This design was run with modified .lib files in place of the original ASAP7 PDK's. Gate delays, capacitances and power were changed (see the excerpt below), so these are not the results of the original ASAP7. The PDK's .lef, .gds and wire RC files are unchanged.

$ cat src/rtl/ring_arbiter_if.sv
// Request/grant bundle shared between requesters and ring_arbiter.
interface ring_arbiter_if #(
    parameter int N = 4,
    parameter int W = 2
);
    logic         en;
    logic [N-1:0] req;
    logic [N-1:0] grant;
    logic [W-1:0] owner;
    logic         busy;
    logic         expired;

    modport master (
        output en,
        output req,
        input  grant,
        input  owner,
        input  busy,
        input  expired
    );

    modport slave (
        input  en,
        input  req,
        output grant,
        output owner,
        output busy,
        output expired
    );
endinterface

$ cat src/rtl/ring_arbiter.sv
// Round-robin arbiter with a one-hot rotating priority pointer and a
// per-grant hold limit. Grant, owner, busy and expired are all registered.
module ring_arbiter #(
    parameter int N       = 4,
    parameter int W       = 2,
    parameter int MAXHOLD = 8
) (
    input  logic          clk,
    input  logic          reset,
    ring_arbiter_if.slave bus
);
    localparam int CW = (MAXHOLD > 1) ? $clog2(MAXHOLD) : 1;

    typedef enum logic {IDLE, HELD} state_t;

    state_t         state, state_next;
    logic [N-1:0]   ptr, ptr_next;
    logic [N-1:0]   grant, grant_next;
    logic [W-1:0]   owner, owner_next;
    logic [CW-1:0]  cnt, cnt_next;
    logic           busy;
    logic           expired, expired_next;

    logic           release_hit;
    logic           timeout_hit;
    logic [N-1:0]   base_ptr;
    logic [W-1:0]   start_idx;
    logic [2*N-1:0] doubled;
    logic [N-1:0]   rot_req;
    logic [W-1:0]   first;
    logic [W:0]     sum;
    logic           found;
    logic [W-1:0]   win_idx;
    logic [N-1:0]   win_onehot;

    assign bus.grant   = grant;
    assign bus.owner   = owner;
    assign bus.busy    = busy;
    assign bus.expired = expired;

    // Detect end of the current grant and pick the pointer used for arbitration
    always_comb begin
        release_hit = (state == HELD) && ((bus.req & grant) == '0);
        timeout_hit = (state == HELD) && !release_hit && (cnt == CW'(MAXHOLD - 1));
        // The owner's one-hot grant rotated left is exactly "one past the last owner"
        base_ptr    = (release_hit || timeout_hit) ? {grant[N-2:0], grant[N-1]} : ptr;
    end

    // First requester at or after the pointer position, wrapping modulo N
    always_comb begin
        start_idx = '0;
        for (int unsigned i = 0; i < N; i++) begin
            if (base_ptr[i]) start_idx = W'(i);
        end
        // Rotating req right by the pointer index turns the wrapped search into a plain LSB-first scan
        doubled = {bus.req, bus.req} >> start_idx;
        rot_req = doubled[N-1:0];
        found   = 1'b0;
        first   = '0;
        for (int unsigned j = 0; j < N; j++) begin
            if (!found && rot_req[j]) begin
                found = 1'b1;
                first = W'(j);
            end
        end
        sum = {1'b0, start_idx} + {1'b0, first};
        if (sum >= (W+1)'(N)) sum = sum - (W+1)'(N);
        win_idx    = sum[W-1:0];
        win_onehot = found ? (N'(1) << win_idx) : '0;
    end

    // Next-state, grant and counter decisions
    always_comb begin
        state_next   = state;
        ptr_next     = ptr;
        cnt_next     = cnt;
        grant_next   = grant;
        owner_next   = owner;
        expired_next = 1'b0;
        unique case (state)
            IDLE: begin
                if (bus.en && found) begin
                    grant_next = win_onehot;
                    owner_next = win_idx;
                    cnt_next   = '0;
                    state_next = HELD;
                end else begin
                    grant_next = '0;
                    owner_next = '0;
                end
            end
            HELD: begin
                if (release_hit || timeout_hit) begin
                    ptr_next     = base_ptr;
                    expired_next = timeout_hit;
                    cnt_next     = '0;
                    if (bus.en && found) begin
                        grant_next = win_onehot;
                        owner_next = win_idx;
                    end else begin
                        grant_next = '0;
                        owner_next = '0;
                        state_next = IDLE;
                    end
                end else begin
                    cnt_next = cnt + CW'(1);
                end
            end
            default: state_next = IDLE;
        endcase
    end

    // State and output registers
    always_ff @(posedge clk) begin
        if (reset) begin
            state   <= IDLE;
            ptr     <= N'(1);
            cnt     <= '0;
            grant   <= '0;
            owner   <= '0;
            busy    <= 1'b0;
            expired <= 1'b0;
        end else begin
            state   <= state_next;
            ptr     <= ptr_next;
            cnt     <= cnt_next;
            grant   <= grant_next;
            owner   <= owner_next;
            busy    <= |grant_next;
            expired <= expired_next;
        end
    end
endmodule

$ cat src/flat_wrapper.sv
// flat-port wrapper written by rule: the top's interface ports become plain ports
module ring_arbiter_flat 
#(
    parameter int N       = 4,
    parameter int W       = 2,
    parameter int MAXHOLD = 8
)
  (clk, reset, bus_en, bus_req, bus_grant, bus_owner, bus_busy, bus_expired);
  ring_arbiter_if #(.N(N), .W(W)) bus_i ();
  input  logic clk;
  input  logic reset;
  input wire logic [$bits(bus_i.en)-1:0] bus_en;
  input wire logic [$bits(bus_i.req)-1:0] bus_req;
  output wire logic [$bits(bus_i.grant)-1:0] bus_grant;
  output wire logic [$bits(bus_i.owner)-1:0] bus_owner;
  output wire logic [$bits(bus_i.busy)-1:0] bus_busy;
  output wire logic [$bits(bus_i.expired)-1:0] bus_expired;
  assign bus_i.en = bus_en;
  assign bus_i.req = bus_req;
  assign bus_grant = bus_i.grant;
  assign bus_owner = bus_i.owner;
  assign bus_busy = bus_i.busy;
  assign bus_expired = bus_i.expired;
  ring_arbiter #(.N(N), .W(W), .MAXHOLD(MAXHOLD)) u_core (.clk(clk), .reset(reset), .bus(bus_i));
endmodule
$ cat config.mk
export PLATFORM = asap7
export DESIGN_NAME = ring_arbiter_flat
export DESIGN_NICKNAME = d
export VERILOG_FILES = /design/src/rtl/ring_arbiter_if.sv /design/src/rtl/ring_arbiter.sv /design/src/flat_wrapper.sv
export SDC_FILE = /design/constraint.sdc
export NUM_CORES = 1
export LEC_CHECK = 0
export CAP_MARGIN = 25
export CELL_PAD_IN_SITES_DETAIL_PLACEMENT = 0
export CELL_PAD_IN_SITES_GLOBAL_PLACEMENT = 1
export CORE_MARGIN = 1
export CORE_UTILIZATION = 35
export CORNER = TC
export DETAILED_ROUTE_END_ITERATION = 8
export DONT_BUFFER_PORTS = 1
export GPL_ROUTABILITY_DRIVEN = 0
export PLACE_DENSITY = 0.65
export SLEW_MARGIN = 20
export SYNTH_ARGS = -nofsm -noshare
export SYNTH_HDL_FRONTEND = slang
export SYNTH_SLANG_ARGS = --single-unit
export TC_NLDM_LIB_FILES = /design/modified/asap7sc7p5t_AO_RVT_TT_nldm_211120.lib /design/modified/asap7sc7p5t_INVBUF_RVT_TT_nldm_220122.lib /design/modified/asap7sc7p5t_OA_RVT_TT_nldm_211120.lib /design/modified/asap7sc7p5t_SIMPLE_RVT_TT_nldm_211120.lib /design/modified/asap7sc7p5t_SEQ_RVT_TT_nldm_220123.lib
$ cat constraint.sdc
# times in ps, capacitances in fF
create_clock -name clk -period 720 [get_ports clk]
set_input_delay 72 -clock clk [delete_from_list [all_inputs] [get_ports clk]]
set_output_delay 72 -clock clk [all_outputs]
set_load 0.5 [all_outputs]
$ cat asap7_excerpts/config.mk
# Some lines of asap7/config.mk
# A value set with ?= is a default, which the design's own settings replace.
export DONT_USE_CELLS          = *x1p*_ASAP7* *xp*_ASAP7*
export DONT_USE_CELLS          += SDF* ICG*
export MIN_ROUTING_LAYER       ?= M2
export MIN_CLK_ROUTING_LAYER   ?= M4
export MAX_ROUTING_LAYER       ?= M7
$ cat asap7_excerpts/tech.lef
# Some lines of asap7/lef/asap7_tech_1x_201209.lef
LAYER M2
  TYPE ROUTING ;
  DIRECTION HORIZONTAL ;
  WIDTH 0.018 ;
  PITCH 0.045 0.036 ;
END M2
LAYER M3
  TYPE ROUTING ;
  DIRECTION VERTICAL ;
  PITCH 0.036 ;
  WIDTH 0.018 ;
END M3
LAYER M4
  TYPE ROUTING ;
  DIRECTION HORIZONTAL ;
  PITCH 0.048 ;
  WIDTH 0.024 ;
END M4
LAYER M5
  TYPE ROUTING ;
  DIRECTION VERTICAL ;
  PITCH 0.048 ;
  WIDTH 0.024 ;
END M5
LAYER M6
  TYPE ROUTING ;
  DIRECTION HORIZONTAL ;
  PITCH 0.064 ;
  WIDTH 0.032 ;
END M6
LAYER M7
  TYPE ROUTING ;
  DIRECTION VERTICAL ;
  PITCH 0.064 ;
  WIDTH 0.032 ;
  TYPE ROUTING ;
  DIRECTION VERTICAL ;
END M7
# Some lines of asap7/lef/asap7sc7p5t_28_R_1x_220121a.lef
SITE asap7sc7p5t
  CLASS CORE ;
  SIZE 0.054 BY 0.270 ;
END asap7sc7p5t
$ cat asap7_excerpts/setRC.tcl
# Some lines of asap7/setRC.tcl
# Resistance in kohm and capacitance in fF, per um of wire. Final timing uses extracted values instead.
set_layer_rc -layer M2 -resistance 4.62311E-02 -capacitance 1.84542E-01
set_layer_rc -layer M3 -resistance 3.63251E-02 -capacitance 1.53955E-01
set_layer_rc -layer M4 -resistance 2.03083E-02 -capacitance 1.89434E-01
set_layer_rc -layer M5 -resistance 1.93005E-02 -capacitance 1.71593E-01
set_layer_rc -layer M6 -resistance 1.18619E-02 -capacitance 1.76146E-01
set_layer_rc -layer M7 -resistance 1.25311E-02 -capacitance 1.47030E-01
set_wire_rc -signal -resistance 3.23151E-02 -capacitance 1.73323E-01
set_wire_rc -clock -resistance 5.13971E-02 -capacitance 1.44549E-01
$ cat asap7_excerpts/modified/cells.lib
/* modified .lib (not the original values) */
/* An excerpt, not the whole library; the values are the modified ones that the flow read. It holds,
   for a selection of cell families, the type with the most instances after synthesis of run 1. Some
   cells of the worst setup path after synthesis of run 1 are included. Delay tables are given for
   some arcs of that path, cut to the rows and columns near its slews and loads. Of an arc's
   conditions, only those that set its delay on the path are kept. The other tables are samples, cut
   to their first index points. Units and nominal conditions, the same in each file, are given once.
   Everything else is left out. */
/* /design/modified/asap7sc7p5t_AO_RVT_TT_nldm_211120.lib (modified) */
library (asap7sc7p5t_AO_RVT_TT_nldm_211120) {
  delay_model : table_lookup;
  capacitive_load_unit (1,ff);
  leakage_power_unit : "1pW";
  time_unit : "1ps";
  voltage_unit : "1V";
  nom_voltage : 0.7;
  lu_table_template (delay_template_7x7_x1) {
    variable_1 : input_net_transition;
    variable_2 : total_output_net_capacitance;
  }
  cell (AO221x2_ASAP7_75t_R) {
    area : 0.16038;
    pin (Y) {
      direction : output;
      function : "(A1 * A2) + (B1 * B2) + (C)";
      timing () {
        related_pin : "A2";
        timing_sense : positive_unate;
        timing_type : combinational;
        when : "(A1 * !B1 * !B2 * !C)";
        cell_rise (delay_template_7x7_x1) {
          index_1 ("40, 80");
          index_2 ("1.44, 2.88");
          values ( \
            "33.9851, 37.4741", \
            "40.8392, 44.545" \
          );
        }
      }
    }
    pin (A1) {
      direction : input;
      capacitance : 0.513772;
      rise_capacitance : 0.506193;
      fall_capacitance : 0.513772;
    }
    pin (A2) {
      direction : input;
      capacitance : 0.476476;
      rise_capacitance : 0.474308;
      fall_capacitance : 0.476476;
    }
    pin (B1) {
      direction : input;
      capacitance : 0.564139;
      rise_capacitance : 0.563933;
      fall_capacitance : 0.564139;
    }
    pin (B2) {
      direction : input;
      capacitance : 0.52834;
      rise_capacitance : 0.52834;
      fall_capacitance : 0.522333;
    }
    pin (C) {
      direction : input;
      capacitance : 0.524598;
      rise_capacitance : 0.517431;
      fall_capacitance : 0.524598;
    }
  }
  cell (AOI21x1_ASAP7_75t_R) {
    area : 0.11664;
    leakage_power () {
      value : 59.6707;
    }
    pin (Y) {
      direction : output;
      function : "(!A1 * !B) + (!A2 * !B)";
      timing () {
        related_pin : "A1";
        timing_sense : negative_unate;
        timing_type : combinational;
        cell_rise (delay_template_7x7_x1) {
          index_1 ("10, 20, 40");
          index_2 ("0.36, 0.72");
          values ( \
            "8.1522, 9.46232", \
            "9.76298, 11.3401", \
            "12.061, 13.9901" \
          );
        }
      }
    }
    pin (A1) {
      direction : input;
      capacitance : 1.21265;
      rise_capacitance : 1.19772;
      fall_capacitance : 1.21265;
    }
    pin (A2) {
      direction : input;
      capacitance : 1.04999;
      rise_capacitance : 1.04999;
      fall_capacitance : 1.04909;
    }
    pin (B) {
      direction : input;
      capacitance : 1.23646;
      rise_capacitance : 1.23646;
      fall_capacitance : 1.23432;
    }
  }
}
/* /design/modified/asap7sc7p5t_INVBUF_RVT_TT_nldm_220122.lib (modified) */
library (asap7sc7p5t_INVBUF_RVT_TT_nldm_211120) {
  lu_table_template (delay_template_7x7_x1) {
    variable_1 : input_net_transition;
    variable_2 : total_output_net_capacitance;
  }
  cell (BUFx2_ASAP7_75t_R) {
    area : 0.0729;
    leakage_power () {
      value : 111.869;
    }
    pin (Y) {
      direction : output;
      function : "A";
    }
    pin (A) {
      direction : input;
      capacitance : 0.662506;
      rise_capacitance : 0.662506;
      fall_capacitance : 0.662445;
    }
  }
  cell (BUFx4f_ASAP7_75t_R) {
    area : 0.11664;
    pin (Y) {
      direction : output;
      function : "A";
      timing () {
        related_pin : "A";
        timing_sense : positive_unate;
        timing_type : combinational;
        cell_fall (delay_template_7x7_x1) {
          index_1 ("5, 10");
          index_2 ("2.88, 5.76, 11.52");
          values ( \
            "14.2222, 16.6759, 20.8867", \
            "15.6882, 18.0623, 22.291" \
          );
        }
      }
    }
    pin (A) {
      direction : input;
      capacitance : 1.2452;
      rise_capacitance : 1.2452;
      fall_capacitance : 1.24465;
    }
  }
  cell (INVx1_ASAP7_75t_R) {
    area : 0.04374;
    leakage_power () {
      value : 24.5562;
    }
    pin (Y) {
      direction : output;
      function : "!A";
      timing () {
        related_pin : "A";
        timing_sense : negative_unate;
        timing_type : combinational;
        cell_rise (delay_template_7x7_x1) {
          index_1 ("5, 10");
          index_2 ("0.72, 1.44");
          values ( \
            "6.90715, 9.84125", \
            "8.69936, 11.6159" \
          );
        }
      }
    }
    pin (A) {
      direction : input;
      capacitance : 0.706718;
      rise_capacitance : 0.706718;
      fall_capacitance : 0.706398;
    }
  }
}
/* /design/modified/asap7sc7p5t_OA_RVT_TT_nldm_211120.lib (modified) */
library (asap7sc7p5t_OA_RVT_TT_nldm_211120) {
  lu_table_template (delay_template_7x7_x1) {
    variable_1 : input_net_transition;
    variable_2 : total_output_net_capacitance;
  }
  cell (OA21x2_ASAP7_75t_R) {
    area : 0.10206;
    leakage_power () {
      value : 108.471;
    }
    pin (Y) {
      direction : output;
      function : "(A1 * B) + (A2 * B)";
    }
    pin (A1) {
      direction : input;
      capacitance : 0.504762;
      rise_capacitance : 0.497902;
      fall_capacitance : 0.504762;
    }
    pin (A2) {
      direction : input;
      capacitance : 0.532251;
      rise_capacitance : 0.531371;
      fall_capacitance : 0.532251;
    }
    pin (B) {
      direction : input;
      capacitance : 0.521115;
      rise_capacitance : 0.521115;
      fall_capacitance : 0.514251;
    }
  }
  cell (OAI22x1_ASAP7_75t_R) {
    area : 0.1458;
    pin (Y) {
      direction : output;
      function : "(!A1 * !A2) + (!B1 * !B2)";
      timing () {
        related_pin : "A2";
        timing_sense : negative_unate;
        timing_type : combinational;
        when : "(!A1 * B1 * !B2)";
        cell_fall (delay_template_7x7_x1) {
          index_1 ("5, 10, 20, 40");
          index_2 ("0.72, 1.44, 2.88");
          values ( \
            "7.40195, 9.17465, 12.6324", \
            "8.66761, 10.4389, 13.9471", \
            "11.01, 13.0861, 16.6202", \
            "14.1748, 16.939, 21.5307" \
          );
        }
      }
    }
    pin (A1) {
      direction : input;
      capacitance : 0.973946;
      rise_capacitance : 0.95934;
      fall_capacitance : 0.973946;
    }
    pin (A2) {
      direction : input;
      capacitance : 1.09946;
      rise_capacitance : 1.09946;
      fall_capacitance : 1.09772;
    }
    pin (B1) {
      direction : input;
      capacitance : 0.890661;
      rise_capacitance : 0.889133;
      fall_capacitance : 0.890661;
    }
    pin (B2) {
      direction : input;
      capacitance : 1.02083;
      rise_capacitance : 1.02083;
      fall_capacitance : 1.00673;
    }
  }
}
/* /design/modified/asap7sc7p5t_SIMPLE_RVT_TT_nldm_211120.lib (modified) */
library (asap7sc7p5t_SIMPLE_RVT_TT_nldm_211120) {
  lu_table_template (delay_template_7x7_x1) {
    variable_1 : input_net_transition;
    variable_2 : total_output_net_capacitance;
  }
  power_lut_template (power_template_7x7_x1) {
    variable_1 : input_transition_time;
    variable_2 : total_output_net_capacitance;
  }
  cell (AND2x2_ASAP7_75t_R) {
    area : 0.08748;
    leakage_power () {
      value : 92.8673;
    }
    pin (Y) {
      direction : output;
      function : "(A * B)";
      timing () {
        related_pin : "A";
        timing_sense : positive_unate;
        timing_type : combinational;
        cell_rise (delay_template_7x7_x1) {
          index_1 ("5, 10, 20");
          index_2 ("1.44, 2.88");
          values ( \
            "15.8935, 18.8242", \
            "16.8842, 19.8061", \
            "18.7724, 21.6893" \
          );
        }
      }
      internal_power () {
        related_pin : "B";
        rise_power (power_template_7x7_x1) {
          index_1 ("5, 10");
          index_2 ("1.44, 2.88");
          values ( \
            "0.127821, 0.133608", \
            "0.125352, 0.131075" \
          );
        }
      }
    }
    pin (A) {
      direction : input;
      capacitance : 0.463993;
      rise_capacitance : 0.463993;
      fall_capacitance : 0.451299;
    }
    pin (B) {
      direction : input;
      capacitance : 0.505269;
      rise_capacitance : 0.504984;
      fall_capacitance : 0.505269;
    }
  }
  cell (NAND2x1_ASAP7_75t_R) {
    area : 0.08748;
    leakage_power () {
      value : 41.9683;
    }
    pin (Y) {
      direction : output;
      function : "(!A) + (!B)";
      timing () {
        related_pin : "A";
        timing_sense : negative_unate;
        timing_type : combinational;
        cell_rise (delay_template_7x7_x1) {
          index_1 ("5, 10, 20");
          index_2 ("0.72, 1.44, 2.88");
          values ( \
            "10.3771, 13.3413, 19.1228", \
            "12.0925, 15.154, 20.9162", \
            "15.7507, 18.7545, 24.5881" \
          );
        }
      }
    }
    pin (A) {
      direction : input;
      capacitance : 0.930772;
      rise_capacitance : 0.930772;
      fall_capacitance : 0.896733;
    }
    pin (B) {
      direction : input;
      capacitance : 0.930911;
      rise_capacitance : 0.929512;
      fall_capacitance : 0.930911;
    }
  }
  cell (NOR2x1_ASAP7_75t_R) {
    area : 0.08748;
    leakage_power () {
      value : 51.6996;
    }
    pin (Y) {
      direction : output;
      function : "(!A * !B)";
      timing () {
        related_pin : "A";
        timing_sense : negative_unate;
        timing_type : combinational;
        cell_rise (delay_template_7x7_x1) {
          index_1 ("5, 10");
          index_2 ("0.72, 1.44");
          values ( \
            "8.07165, 10.5117", \
            "9.37932, 11.8386" \
          );
        }
      }
      internal_power () {
        related_pin : "B";
        rise_power (power_template_7x7_x1) {
          index_1 ("5, 10");
          index_2 ("0.72, 1.44");
          values ( \
            "0.173342, 0.176739", \
            "0.167846, 0.173073" \
          );
        }
      }
    }
    pin (A) {
      direction : input;
      capacitance : 1.15156;
      rise_capacitance : 1.1083;
      fall_capacitance : 1.15156;
    }
    pin (B) {
      direction : input;
      capacitance : 1.16976;
      rise_capacitance : 1.16976;
      fall_capacitance : 1.16692;
    }
  }
  cell (OR3x1_ASAP7_75t_R) {
    area : 0.08748;
    leakage_power () {
      value : 66.187;
    }
    pin (Y) {
      direction : output;
      function : "(A) + (B) + (C)";
    }
    pin (A) {
      direction : input;
      capacitance : 0.65066;
      rise_capacitance : 0.65066;
      fall_capacitance : 0.648353;
    }
    pin (B) {
      direction : input;
      capacitance : 0.608368;
      rise_capacitance : 0.595917;
      fall_capacitance : 0.608368;
    }
    pin (C) {
      direction : input;
      capacitance : 0.608683;
      rise_capacitance : 0.59507;
      fall_capacitance : 0.608683;
    }
  }
  cell (OR4x1_ASAP7_75t_R) {
    area : 0.10206;
    pin (Y) {
      direction : output;
      function : "(A) + (B) + (C) + (D)";
      timing () {
        related_pin : "D";
        timing_sense : positive_unate;
        timing_type : combinational;
        cell_fall (delay_template_7x7_x1) {
          index_1 ("5, 10, 20");
          index_2 ("0.72, 1.44, 2.88");
          values ( \
            "26.4053, 29.3363, 34.0875", \
            "27.1329, 30.0548, 34.8053", \
            "28.4753, 31.4122, 36.1622" \
          );
        }
      }
    }
    pin (A) {
      direction : input;
      capacitance : 0.655793;
      rise_capacitance : 0.655793;
      fall_capacitance : 0.651748;
    }
    pin (B) {
      direction : input;
      capacitance : 0.60704;
      rise_capacitance : 0.595181;
      fall_capacitance : 0.60704;
    }
    pin (C) {
      direction : input;
      capacitance : 0.602555;
      rise_capacitance : 0.590732;
      fall_capacitance : 0.602555;
    }
    pin (D) {
      direction : input;
      capacitance : 0.623955;
      rise_capacitance : 0.610271;
      fall_capacitance : 0.623955;
    }
  }
}
/* /design/modified/asap7sc7p5t_SEQ_RVT_TT_nldm_220123.lib (modified) */
library (asap7sc7p5t_SEQ_RVT_TT_nldm_220123) {
  lu_table_template (delay_template_7x7) {
    variable_1 : input_net_transition;
    variable_2 : total_output_net_capacitance;
  }
  power_lut_template (passive_power_template_7x1) {
    variable_1 : input_transition_time;
  }
  cell (DFFHQNx1_ASAP7_75t_R) {
    area : 0.2916;
    leakage_power () {
      value : 153.924;
    }
    pin (QN) {
      direction : output;
      function : "IQN";
      timing () {
        related_pin : "CLK";
        timing_sense : non_unate;
        timing_type : rising_edge;
        cell_rise (delay_template_7x7) {
          index_1 ("5, 10");
          index_2 ("0.72, 1.44");
          values ( \
            "35.6331, 39.3365", \
            "36.9446, 40.6522" \
          );
        }
      }
    }
    pin (CLK) {
      direction : input;
      capacitance : 0.484231;
      rise_capacitance : 0.483956;
      fall_capacitance : 0.484231;
      internal_power () {
        when : "(!D * !QN)";
        fall_power (passive_power_template_7x1) {
          index_1 ("5, 10, 20");
          values ( \
            "0.464808, 0.462028, 0.45725" \
          );
        }
      }
    }
    pin (D) {
      direction : input;
      capacitance : 0.569998;
      rise_capacitance : 0.569998;
      fall_capacitance : 0.56682;
    }
    ff (IQN,IQNN) {
      clocked_on : "CLK";
      next_state : "!D";
    }
  }
}
Results with the modified .lib:
After elaboration in Yosys (flattened, before gate mapping)
Index checks and enable logic that the tools add are counted.
{ "totals": {"reg_bits": 16, "output_inout_bits": 8, "wordCells": 61, "in_bits": 7} }
{ "classes": {"n_shift": 2, "order_cmp": 1, "eq_ne": 3, "addsub": 3, "reduce_logical": 16, "bitwise": 3, "mux": 25} }
{ "op_table": {"columns": ["cell", "count"], "rows": [
  ["$mux W4", 4],
  ["$mux W2", 7],
  ["$mux W1", 8],
  ["$pmux W4 S2", 1],
  ["$shr A8 B2 Y4", 1],
  ["$logic_and A1 B1 Y1", 7],
  ["$mux W3", 2],
  ["$pmux W3 S2", 1],
  ["$and A4 B4 Y4", 1],
  ["$logic_not A1 Y1", 4],
  ["$logic_not A4 Y1", 1],
  ["$pmux W2 S2", 1],
  ["$reduce_or A4 Y1", 1],
  ["$shl A1 B2 Y4 const A", 1],
  ["$add A2 B2 Y3", 1],
  ["$add A3 B1 Y3 const B", 1],
  ["$eq A3 B3 Y1 const B", 1],
  ["$ge A3 B3 Y1 const B", 1],
  ["$reduce_or A3 Y1", 1],
  ["$ne A2 B1 Y1 const B", 1],
  ["$ne A2 B2 Y1 const B", 1],
  ["$not A1 Y1", 2],
  ["$pmux W1 S2", 1],
  ["$reduce_and A2 Y1", 1],
  ["2 further kinds", 2]
]} }

Logic depth before layout (Yosys ltp)
Gate-level depths: netlist of run 1.
{ "depth": {"depth_word": 31, "ltp_mapped": 10, "depth_no_buf": 9} }

Least setup slack after synthesis of run 1
Ideal clock, no wire load.
{ "synth_timing": {"kind": "input -> register", "from": "in bus_req[2]", "to": "reg u_core.grant[0] (netlist: u_core.bus.grant[0])", "path_slack_ps": 406.6, "path_buffers": 2, "setup_time_ps": 15.8, "t_required_ps": 704.2, "cell_stages": 10, "arrival_ps": 297.5, "path_cell_list": "BUFx4f AO22x2 OR4x1 OA211x2 BUFx6f AOI211x1 AO221x2 OAI22x1 OR4x1 AOI21x1"} }
{ "synth_via": {"elab_chain_cells": 30, "word_cells_on_any_way": 35, "classes_between": "add/sub (2); order compare (1); shift (2); mux (16); bitwise (1); reduce/logical (13)"} }
{ "synth_lines": {"columns": ["item", "line", "rtl"], "rows": [
  ["from (decl)", "flat_wrapper.sv:13", "input wire logic [$bits(bus_i.req)-1:0] bus_req;"],
  ["$and A4 B4 Y4", "ring_arbiter.sv:43", "release_hit = (state == HELD) && ((bus.req & grant) == '0);"],
  ["$logic_not A4 Y1", "ring_arbiter.sv:43", null],
  ["$logic_and A1 B1 Y1", "ring_arbiter.sv:43", null],
  ["$logic_not A1 Y1", "ring_arbiter.sv:44", "timeout_hit = (state == HELD) && !release_hit && (cnt == CW'(MAXHOLD - 1));"],
  ["$logic_and A1 B1 Y1 (2 in series)", "ring_arbiter.sv:44", null],
  ["$logic_or A1 B1 Y1", "ring_arbiter.sv:46, ring_arbiter.sv:93", null],
  ["$mux W4", "ring_arbiter.sv:46", "base_ptr = (release_hit || timeout_hit) ? {grant[N-2:0], grant[N-1]} : ptr;"],
  ["$mux W1", "ring_arbiter.sv:53", "if (base_ptr[i]) start_idx = W'(i);"],
  ["[... 13 more ...]", null, null],
  ["$add A2 B2 Y3", "ring_arbiter.sv:66", "sum = {1'b0, start_idx} + {1'b0, first};"],
  ["$ge A3 B3 Y1 / $sub A2 B1 Y2 (equally long branches)", "ring_arbiter.sv:67", "if (sum >= (W+1)'(N)) sum = sum - (W+1)'(N);"],
  ["$mux W2", "ring_arbiter.sv:67", null],
  ["$shl A1 B2 Y4", "ring_arbiter.sv:69", "win_onehot = found ? (N'(1) << win_idx) : '0;"],
  ["$mux W4", "ring_arbiter.sv:69", null],
  ["$mux W4", "ring_arbiter.sv:82, ring_arbiter.sv:97", null],
  ["$mux W4", "ring_arbiter.sv:93", "if (release_hit || timeout_hit) begin"],
  ["$pmux W4 S2 *", "ring_arbiter.sv:80", "unique case (state)"],
  ["to (signal assigned)", "ring_arbiter.sv:127", "grant <= grant_next;"],
  ["to (decl)", "ring_arbiter.sv:18", "logic [N-1:0] grant, grant_next;"]
]} }
Every way passes the cells marked *; elsewhere a longest branch is shown, timed or not.
A chain may end at the register's enable or synchronous reset.

Use of the excerpt's cells after synthesis of run 1
{ "synth_cells_by_type": {"columns": ["cell", "count", "area_um2"], "rows": [
  ["DFFHQNx1", 14, 4.082],
  ["INVx1", 13, 0.569],
  ["NOR2x1", 10, 0.875],
  ["AND2x2", 9, 0.787],
  ["OR3x1", 8, 0.700],
  ["NAND2x1", 7, 0.612],
  ["AOI21x1", 5, 0.583],
  ["OA21x2", 5, 0.510],
  ["OR4x1", 3, 0.306],
  ["BUFx2", 2, 0.146],
  ["AO221x2", 1, 0.160],
  ["OAI22x1", 1, 0.146],
  ["BUFx4f", 1, 0.117],
  ["other types (19)", 35, 4.184],
  ["all cells", 114, 13.778]
]} }

Slew, load and delay along the worst setup path after synthesis of run 1
Ideal clock, no wire load.
{ "synth_launch": {"kind": "input -> register", "port_arrival_ps": 72.0} }
{ "synth_path_arcs": {"columns": ["cell", "pins", "edge_in_out", "input_slew_ps", "output_load_fF", "cell_delay_ps", "t_out_ps"], "rows": [
  ["BUFx4f", "A -> Y", "fall -> fall", 0.0, 6.34, 15.7, 87.7],
  ["AO22x2", "B1 -> Y", "fall -> fall", 12.4, 2.32, 26.2, 113.9],
  ["OR4x1", "D -> Y", "fall -> fall", 12.5, 0.35, 26.0, 139.9],
  ["OA211x2", "B -> Y", "fall -> fall", 8.2, 1.49, 30.2, 170.1],
  ["BUFx6f", "A -> Y", "fall -> fall", 13.1, 4.31, 16.1, 186.2],
  ["AOI211x1", "C -> Y", "fall -> rise", 7.8, 3.68, 26.0, 212.2],
  ["AO221x2", "A2 -> Y", "rise -> rise", 48.0, 1.10, 34.5, 246.8],
  ["OAI22x1", "A2 -> Y", "rise -> fall", 12.2, 1.56, 11.3, 258.1],
  ["OR4x1", "D -> Y", "fall -> fall", 17.2, 1.21, 30.1, 288.2],
  ["AOI21x1", "A1 -> Y", "fall -> rise", 12.7, 0.57, 9.4, 297.5]
]} }
{ "synth_path_end": {"arrival_ps": 297.5, "t_required_ps": 704.2, "path_slack_ps": 406.6} }

Results with the modified .lib:
==> results of run 1 <==
## layer usage
| metal | track usage | part of all wire |
|---|---|---|
| M2 | 0.109 | 0.38 |
| M3 | 0.0880 | 0.44 |
| M4 | 0.0307 | 0.12 |
| M5 | 0.0187 | 0.047 |
| M6 | 0 | 0 |
| M7 | 0 | 0 |
## synth_stat cells (2+ instances only)
| cell type | n |
|---|---|
| DFFHQNx1_ASAP7_75t_R | 14 |
| INVx1_ASAP7_75t_R | 13 |
| NOR2x1_ASAP7_75t_R | 10 |
| AND2x2_ASAP7_75t_R | 9 |
| OR3x1_ASAP7_75t_R | 8 |
| NAND2x1_ASAP7_75t_R | 7 |
| AOI21x1_ASAP7_75t_R | 5 |
| OA21x2_ASAP7_75t_R | 5 |
| INVx2_ASAP7_75t_R | 4 |
| AND3x1_ASAP7_75t_R | 3 |
| AO32x1_ASAP7_75t_R | 3 |
| NOR3x1_ASAP7_75t_R | 3 |
| OA211x2_ASAP7_75t_R | 3 |
| OAI21x1_ASAP7_75t_R | 3 |
| OR4x1_ASAP7_75t_R | 3 |
| AO22x2_ASAP7_75t_R | 2 |
| AO32x2_ASAP7_75t_R | 2 |
| AOI211x1_ASAP7_75t_R | 2 |
| BUFx2_ASAP7_75t_R | 2 |
## metrics by stage
step                utilization  instance area [um^2]  total power, mW
floorplan                     -                  13.8           0.0384
global placement          0.395                  14.6           0.0389
detailed placement        0.395                  14.6           0.0388
CTS                       0.401                  14.8           0.0492
global route              0.401                  14.8           0.0510
finish                    0.401                  14.8           0.0488
## flip-flops by register name (all words and copies together) (netlist names)
register,cells
u_core.cnt,3
u_core.bus.owner,2
u_core.bus.grant,4
u_core.ptr,3
u_core.bus.busy,1
u_core.bus.expired,1
## final cells by class
class	instances	area (um^2)	area share
sequential	14	4.08	0.276
clock buffer	3	0.219	0.0148
inverter	18	0.875	0.0592
multi-input combinational	77	8.33	0.563
tap	44	1.28	0.0868
## final timing paths
| check | startpoint | to | slack (ps) | cells past startpoint |
|---|---|---|---|---|
| worst max register to register | u_core.bus.busy | u_core.bus.grant[1] | 413 | 9 |
| worst min-delay path | reset | u_core.bus.busy | 31 | 1 |
| worst min register to register | u_core.bus.grant[0] | u_core.bus.grant[0] | 54 | 2 |
| worst max-delay path | u_core.bus.busy | u_core.bus.grant[1] | 413 | 9 |
## worst register-to-register path, delay by kind of cell (launching register included)
kind	cells	stage delay [ps]
compound gates	5	144
flops	1	71
simple gates	3	66
buf+inv	1	23
## power by group through the flow
| stage | clock network [mW] | registers (mW) | logic, mW |
|---|---|---|---|
| CTS | 0.0111 | 0.0220 | 0.0161 |
| finish | 0.0108 | 0.0220 | 0.0160 |
| global route | 0.0118 | 0.0221 | 0.0170 |
| floorplan | 0 | 0.0223 | 0.0162 |
| global placement | 0 | 0.0228 | 0.0161 |
| detailed placement | 0 | 0.0228 | 0.0160 |
## logic make-up after synthesis
logic type             share of synthesized area
AO/OA/AOI/OAI                              0.297
flip-flops                                 0.296
AND/OR/NAND/NOR                            0.307
buffers and inverters                     0.0995
==> tab_implementation.tex, run 1 <==
\begin{tabular}{lr}
\hline
Metric & Value \\
\hline
\multicolumn{2}{l}{\textbf{STA}} \\
\quad Worst Skew & 2.43 ps \\
\quad Final setup TNS & 0 ps \\
\quad Maximum clock frequency & 3.25 GHz \\
\quad Final period util & 0.427 \\
\quad Count of final setup violators & 0 \\
\quad Worst-margin pin slew & 81.2 ps \\
\quad PnR worst setup slack & 413 ps \\
\quad Hold slack & 31.1 ps \\
\quad Minimum clock period & 307 ps \\
\quad Unrepaired setup endpoints after global routing & false \\
\quad Hold violation count in the final report & 0 \\
\quad Count of pins over their slew limit & 0 \\
\quad Remaining max-slew budget at the tightest pin & 0.746 \\
\multicolumn{2}{l}{\textbf{Synthesis}} \\
\quad Syn Area/Cell & 0.121 um\^{}2 \\
\quad Share of the yosys chip area belonging to registers & 0.296 \\
\quad Number of warning messages in the yosys log & 1 \\
\quad Synth top area cells & DFFHQNx1\_ASAP7\_75t\_R (30\%), NOR2x1\_ASAP7\_75t\_R (6.3\%), AND2x2\_ASAP7\_75t\_R (5.7\%), OR3x1\_ASAP7\_75t\_R (5.1\%), NAND2x1\_ASAP7\_75t\_R (4.4\%) \\
\quad Async set or reset register ratio after synthesis & 0 \\
\quad Number of distinct library cells after synthesis & 32 \\
\quad Area share of the leading cell type in the synthesized netlist & 0.296 \\
\quad FF+latch count, synth & 14 \\
\quad Cells after Synth & 114 \\
\quad Syn Std Cell Area & 13.8 um\^{}2 \\
\quad Syn Nets & 121 \\
\quad Top flip-flop cell by instance count after synthesis & DFFHQNx1\_ASAP7\_75t\_R \\
\quad Library cell occupying the most area in the post-synthesis netlist & DFFHQNx1\_ASAP7\_75t\_R \\
\multicolumn{2}{l}{\textbf{Clock tree}} \\
\quad Number of sinks driven by the clock tree & 14 \\
\quad H-tree depth reported by CTS & 1 \\
\quad Clock latency on the worst-skew pair & 34 ps \\
\quad CTS tree & built \\
\quad Number of instances resized during post-cts repair & 0 \\
\quad Post-CTS setup buffer count & 0 \\
\quad Post-cts hold buffer count & 0 \\
\quad Clock buffers created by TritonCTS & 3 \\
\quad CTS clk-pin slew, worst paths & 20 ps \\
\quad Root Buffer & BUFx2\_ASAP7\_75t\_R \\
\quad Worst-case clock buffer depth & 2 \\
\multicolumn{2}{l}{\textbf{Global route}} \\
\quad Vias in the first global route & 906 \\
\quad Pin count of the biggest net entering global routing & 12 \\
\quad Global-route wire length before repair & 419 um \\
\quad GR Util All Layers & 0.0500 \\
\quad Overall overflow remaining after global route & 0 \\
\multicolumn{2}{l}{\textbf{Die}} \\
\quad Width of the die & 8.27 um \\
\quad Initial standard-cell utilization of the core & 0.374 \\
\quad Die extent in y & 8.27 um \\
\quad Number of I/O pins & 15 \\
\quad Number of placement rows & 22 \\
\quad Die area & 68.5 um\^{}2 \\
\quad Area of the core & 36.9 um\^{}2 \\
\multicolumn{2}{l}{\textbf{Power and ir drop}} \\
\quad Areal power density over the cells & 3300 mW/mm\^{}2 \\
\quad Share of total power in the clock network & 0.221 \\
\quad Maximum resistive drop on vdd & 704 uV \\
\quad Internal cell power & 29.8 uW \\
\quad Combinational power share & 0.327 \\
\quad Net Sw Power & 19.0 uW \\
\quad Leak pwr & 6.64 nW \\
\quad Share of total power consumed by net switching & 0.390 \\
\quad Share of total power in sequential cells & 0.451 \\
\multicolumn{2}{l}{\textbf{Detailed routing}} \\
\quad M4 wire len & 32 um \\
\quad M2 routed wirelength after detailed routing & 99 um \\
\quad Vias per cell & 6.44 \\
\quad Total iterations of the first detailed-routing run & 3 \\
\quad Detailed router's first-iteration violation count & 27 \\
\quad Drt wl/cell & 1.65 um \\
\quad Remaining design rule violation count & 0 \\
\quad Count of nets left with antenna violations after detail routing & 0 \\
\quad Overall via count from detail\_route & 1004 \\
\quad Wire length reported by the detailed router & 258 um \\
\quad M3 wire length & 114 um \\
\multicolumn{2}{l}{\textbf{Finish}} \\
\quad N\_diodes & 0 \\
\quad Commonest non-fill, non-tap cell in the layout & DFFHQNx1\_ASAP7\_75t\_R \\
\quad P\&R area growth vs syn & 7.30\% \\
\quad Commonest non-fill, non-tap cells in the layout & DFFHQNx1\_ASAP7\_75t\_R (14), INVx1\_ASAP7\_75t\_R (13), NOR2x1\_ASAP7\_75t\_R (10) \\
\quad Ratio of cells with drive above 1 in the final layout & 0.304 \\
\quad Final \#Nets & 121 \\
\quad Final Non-Filler Cells & 156 \\
\quad Number of filler instances in the final layout & 193 \\
\multicolumn{2}{l}{\textbf{Setup path}} \\
\quad CP cell instances & INVx2 > AND3x1 > AOI21x1 > OA211x2 > AOI211x1 > AO32x1 > NOR3x1 > AND2x2 > AO32x2 \\
\quad Slowest CP cell & DFFHQNx1\_ASAP7\_75t\_R \\
\quad Crit Path Max Fanout & 11 \\
\quad Slowest Stage Delay on Critical Path & 71 ps \\
\quad Crit path launch type & register \\
\quad CP bufs+invs & 1 \\
\quad Arrival @ worst endpoint & 339 ps \\
\quad Cell type group with the largest total delay on the critical path & compound AO/OA/AOI/OAI gates \\
\quad Critical path start-end classification & reg -> reg \\
\quad Data required time at the worst endpoint & 751 ps \\
\quad Category of the worst setup path capture point & register \\
\multicolumn{2}{l}{\textbf{Placed design}} \\
\quad Number of placed instances with taps included & 153 \\
\quad PortBufs & 0 \\
\quad Detailed Place HPWL & 205 um \\
\quad Setup slack at placement & 416 ps \\
\multicolumn{2}{l}{\textbf{Run status}} \\
\quad Status & complete, no violations \\
\multicolumn{2}{l}{\textbf{Worst hold path}} \\
\quad Hold WC Path Type & in -> reg \\
\multicolumn{2}{l}{\textbf{Job}} \\
\quad Number of violations of the max-capacitance limit & 0 \\
\hline
\end{tabular}
(Power assumes the default switching activity.)
==> run 2: changes to the inputs <==
--- a/config.mk
+++ b/config.mk
@@ -14,7 +14,7 @@
 export DETAILED_ROUTE_END_ITERATION = 8
 export DONT_BUFFER_PORTS = 1
 export GPL_ROUTABILITY_DRIVEN = 0
-export PLACE_DENSITY = 0.65
+export PLACE_DENSITY = 0.67
 export SLEW_MARGIN = 20
 export SYNTH_ARGS = -nofsm -noshare
 export SYNTH_HDL_FRONTEND = slang
==> constraint.sdc (replaced) <==
# times in ps, capacitances in fF
create_clock -name clk -period 250 [get_ports clk]
set_input_delay 25 -clock clk [delete_from_list [all_inputs] [get_ports clk]]
set_output_delay 25 -clock clk [all_outputs]
set_load 0.5 [all_outputs]
Results with the modified .lib:
==> run 2 against run 1 <==
The flow now finishes with violations (negative setup slack). Sequential share of layout area down 4.5 points. Via count is 16% higher. Critical endpoint is now u_core.bus.owner[1]. Clock power grew to 4.0 times the previous value. Highest routed layer unchanged. Fmax up 10%. Worst setup slack worse by 440 ps. Wire length increased by 12%. Sequential cell count stayed put. Combinational power grew to 4.1 times the previous value. Design area rose by 19%. Global-route usage is 0.46 points higher. Utilization rose by 7.8 points. Total power rose to 3.5 times the previous value.
==> tab_implementation.tex, run 2 (synthesis gave the netlist of run 1 again) <==
\begin{tabular}{lr}
\hline
Metric & Value \\
\hline
\multicolumn{2}{l}{\textbf{Finish}} \\
\quad Final \#Nets & 151 \\
\quad Largest regs & u\_core.bus.grant (4), u\_core.cnt (3), u\_core.ptr (3) \\
\quad Largest Register & u\_core.bus.grant \\
\quad Post-Route Utilization & 0.479 \\
\quad Commonest non-fill, non-tap cell in the layout & BUFx3\_ASAP7\_75t\_R \\
\quad P\&R area growth vs syn & 28.1\% \\
\quad Largest register FFs & 4 \\
\quad Commonest non-fill, non-tap cells in the layout & BUFx3\_ASAP7\_75t\_R (26), DFFHQNx1\_ASAP7\_75t\_R (14), INVx1\_ASAP7\_75t\_R (13) \\
\quad Non-Filler Cell Area, Final & 17.7 um\^{}2 \\
\quad N\_diodes & 0 \\
\quad Number of filler instances in the final layout & 211 \\
\quad Ratio of cells with drive above 1 in the final layout & 0.462 \\
\multicolumn{2}{l}{\textbf{Power and ir drop}} \\
\quad Combinational power share & 0.383 \\
\quad Share of total power consumed by net switching & 0.371 \\
\quad Share of total power in the clock network & 0.255 \\
\quad Post-layout power & 171 uW \\
\quad Leak pwr & 10.8 nW \\
\quad Areal power density over the cells & 9690 mW/mm\^{}2 \\
\quad Share of total power in sequential cells & 0.362 \\
\quad Internal cell power & 108 uW \\
\quad Net Sw Power & 63.5 uW \\
\quad Maximum resistive drop on vdd & 2170 uV \\
\multicolumn{2}{l}{\textbf{STA}} \\
\quad Count of pins over their slew limit & 0 \\
\quad Remaining max-slew budget at the tightest pin & 0.814 \\
\quad Worst-margin pin slew & 59.4 ps \\
\quad Hold violation count in the final report & 0 \\
\quad Final period util & 1.12 \\
\quad Hold slack & 4.24 ps \\
\quad Unrepaired setup endpoints after global routing & true \\
\quad Count of final setup violators & 6 \\
\quad Worst Skew & 2.74 ps \\
\quad Minimum clock period & 279 ps \\
\quad PnR worst setup slack & -29.1 ps \\
\quad Maximum clock frequency & 3.58 GHz \\
\multicolumn{2}{l}{\textbf{Detailed routing}} \\
\quad M4 wire len & 25 um \\
\quad M2 routed wirelength after detailed routing & 107 um \\
\quad Total iterations of the first detailed-routing run & 2 \\
\quad M3 wire length & 143 um \\
\quad Vias per cell & 6.22 \\
\quad Count of nets left with antenna violations after detail routing & 0 \\
\quad Wire length reported by the detailed router & 290 um \\
\quad Overall via count from detail\_route & 1163 \\
\quad Detailed router's first-iteration violation count & 43 \\
\quad Remaining design rule violation count & 0 \\
\quad Drt wl/cell & 1.55 um \\
\multicolumn{2}{l}{\textbf{Die}} \\
\quad Width of the die & 8.27 um \\
\quad Area of the core & 36.9 um\^{}2 \\
\quad Die area & 68.5 um\^{}2 \\
\quad Initial standard-cell utilization of the core & 0.374 \\
\quad Die extent in y & 8.27 um \\
\quad Number of placement rows & 22 \\
\quad Number of I/O pins & 15 \\
\multicolumn{2}{l}{\textbf{Global route}} \\
\quad GR Util All Layers & 0.0546 \\
\quad Global-route wire length before repair & 466 um \\
\quad Overall overflow remaining after global route & 0 \\
\quad Pin count of the biggest net entering global routing & 10 \\
\quad Vias in the first global route & 1075 \\
\multicolumn{2}{l}{\textbf{Clock tree}} \\
\quad CTS tree & built \\
\quad Worst-case clock buffer depth & 2 \\
\quad Number of sinks driven by the clock tree & 14 \\
\quad Clock latency on the worst-skew pair & 36 ps \\
\quad Clock buffers created by TritonCTS & 3 \\
\quad H-tree depth reported by CTS & 1 \\
\quad Root Buffer & BUFx2\_ASAP7\_75t\_R \\
\quad CTS clk-pin slew, worst paths & 22 ps \\
\multicolumn{2}{l}{\textbf{Placed design}} \\
\quad Cell area reported after detailed placement & 16.3 um\^{}2 \\
\quad Setup slack at placement & -29.6 ps \\
\quad Detailed Place HPWL & 225 um \\
\quad PortBufs & 0 \\
\multicolumn{2}{l}{\textbf{Job}} \\
\quad Number of violations of the max-capacitance limit & 0 \\
\multicolumn{2}{l}{\textbf{Setup path}} \\
\quad Data required time at the worst endpoint & 277 ps \\
\quad Category of the worst setup path capture point & register \\
\quad Crit Path Max Fanout & 4 \\
\quad Arrival @ worst endpoint & 306 ps \\
\quad Critical path start-end classification & reg -> reg \\
\quad Crit path launch type & register \\
\multicolumn{2}{l}{\textbf{Worst hold path}} \\
\quad Hold WC Path Type & in -> reg \\
\multicolumn{2}{l}{\textbf{Run status}} \\
\quad Status & finished, violations left \\
\quad Violations in the final reports & negative setup slack \\
\hline
\end{tabular}
[run 2: worst paths after layout]
path                       startpoint                  end  slack [ps]  cells after the start
setup / recovery  u_core.bus.grant[3]  u_core.bus.owner[1]         -29                     10
hold / removal                  reset  u_core.bus.grant[0]           4                      2
setup reg to reg  u_core.bus.grant[3]  u_core.bus.owner[1]         -29                     10
hold reg to reg   u_core.bus.grant[0]  u_core.bus.grant[0]          55                      2
[run 2: critical path: stages (launching register included)]
cell and delay [ps]:
DFFHQNx1_ASAP7_75t_R 47, INVx2_ASAP7_75t_R 11, AO22x2_ASAP7_75t_R 26, OR4x1_ASAP7_75t_R 27, OA211x2_ASAP7_75t_R 36, BUFx6f_ASAP7_75t_R 18
OA21x2_ASAP7_75t_R 19, AO221x2_ASAP7_75t_R 31, OAI22x1_ASAP7_75t_R 16, AO32x1_ASAP7_75t_R 23, AND2x2_ASAP7_75t_R 16
[run 2: stage by stage]
stage,setup TNS [ps],cells
finish,-141,187
global route,-172,187
CTS,-139,184
detailed placement,-130,173
global placement,-114,173
floorplan,-169,114
[run 2: power groups by stage]
stage                     registers, mW  clock network, mW  logic, mW
after floorplan                  0.0641                  0     0.0466
after global placement           0.0640                  0     0.0585
after detailed placement         0.0641                  0     0.0584
after CTS                        0.0619             0.0446     0.0644
after global routing             0.0620             0.0466     0.0687
final                            0.0619             0.0436     0.0656
[run 2: cell type report]
type,instances,area (um^2),share of cell area
Clock buffer,4,0.394,0.0223
Inverter,18,0.875,0.0495
Timing Repair Buffer,30,2.64,0.149
Multi-Input combinational cell,77,8.38,0.475
Sequential cell,14,4.08,0.231
Tap cell,44,1.28,0.0727
[run 2: repair_timing]
action / 4_1_cts / 5_1_grt
setup endpoints to repair: 6 / 6
gates resized for setup: 1 / 0
hold buffers: 3 / 0
setup buffers: 4 / 3
hold endpoints to repair: 5 / 0
pin swaps: 18 / 5
[run 2: routing by layer]
layer,vias to the layer above,track usage,share of wire
M1,458,-,-
M3,59,0.111,0.49
M6,0,0,0
M4,13,0.0233,0.086
M7,-,0,0
M5,0,0.0264,0.045
M2,633,0.106,0.37
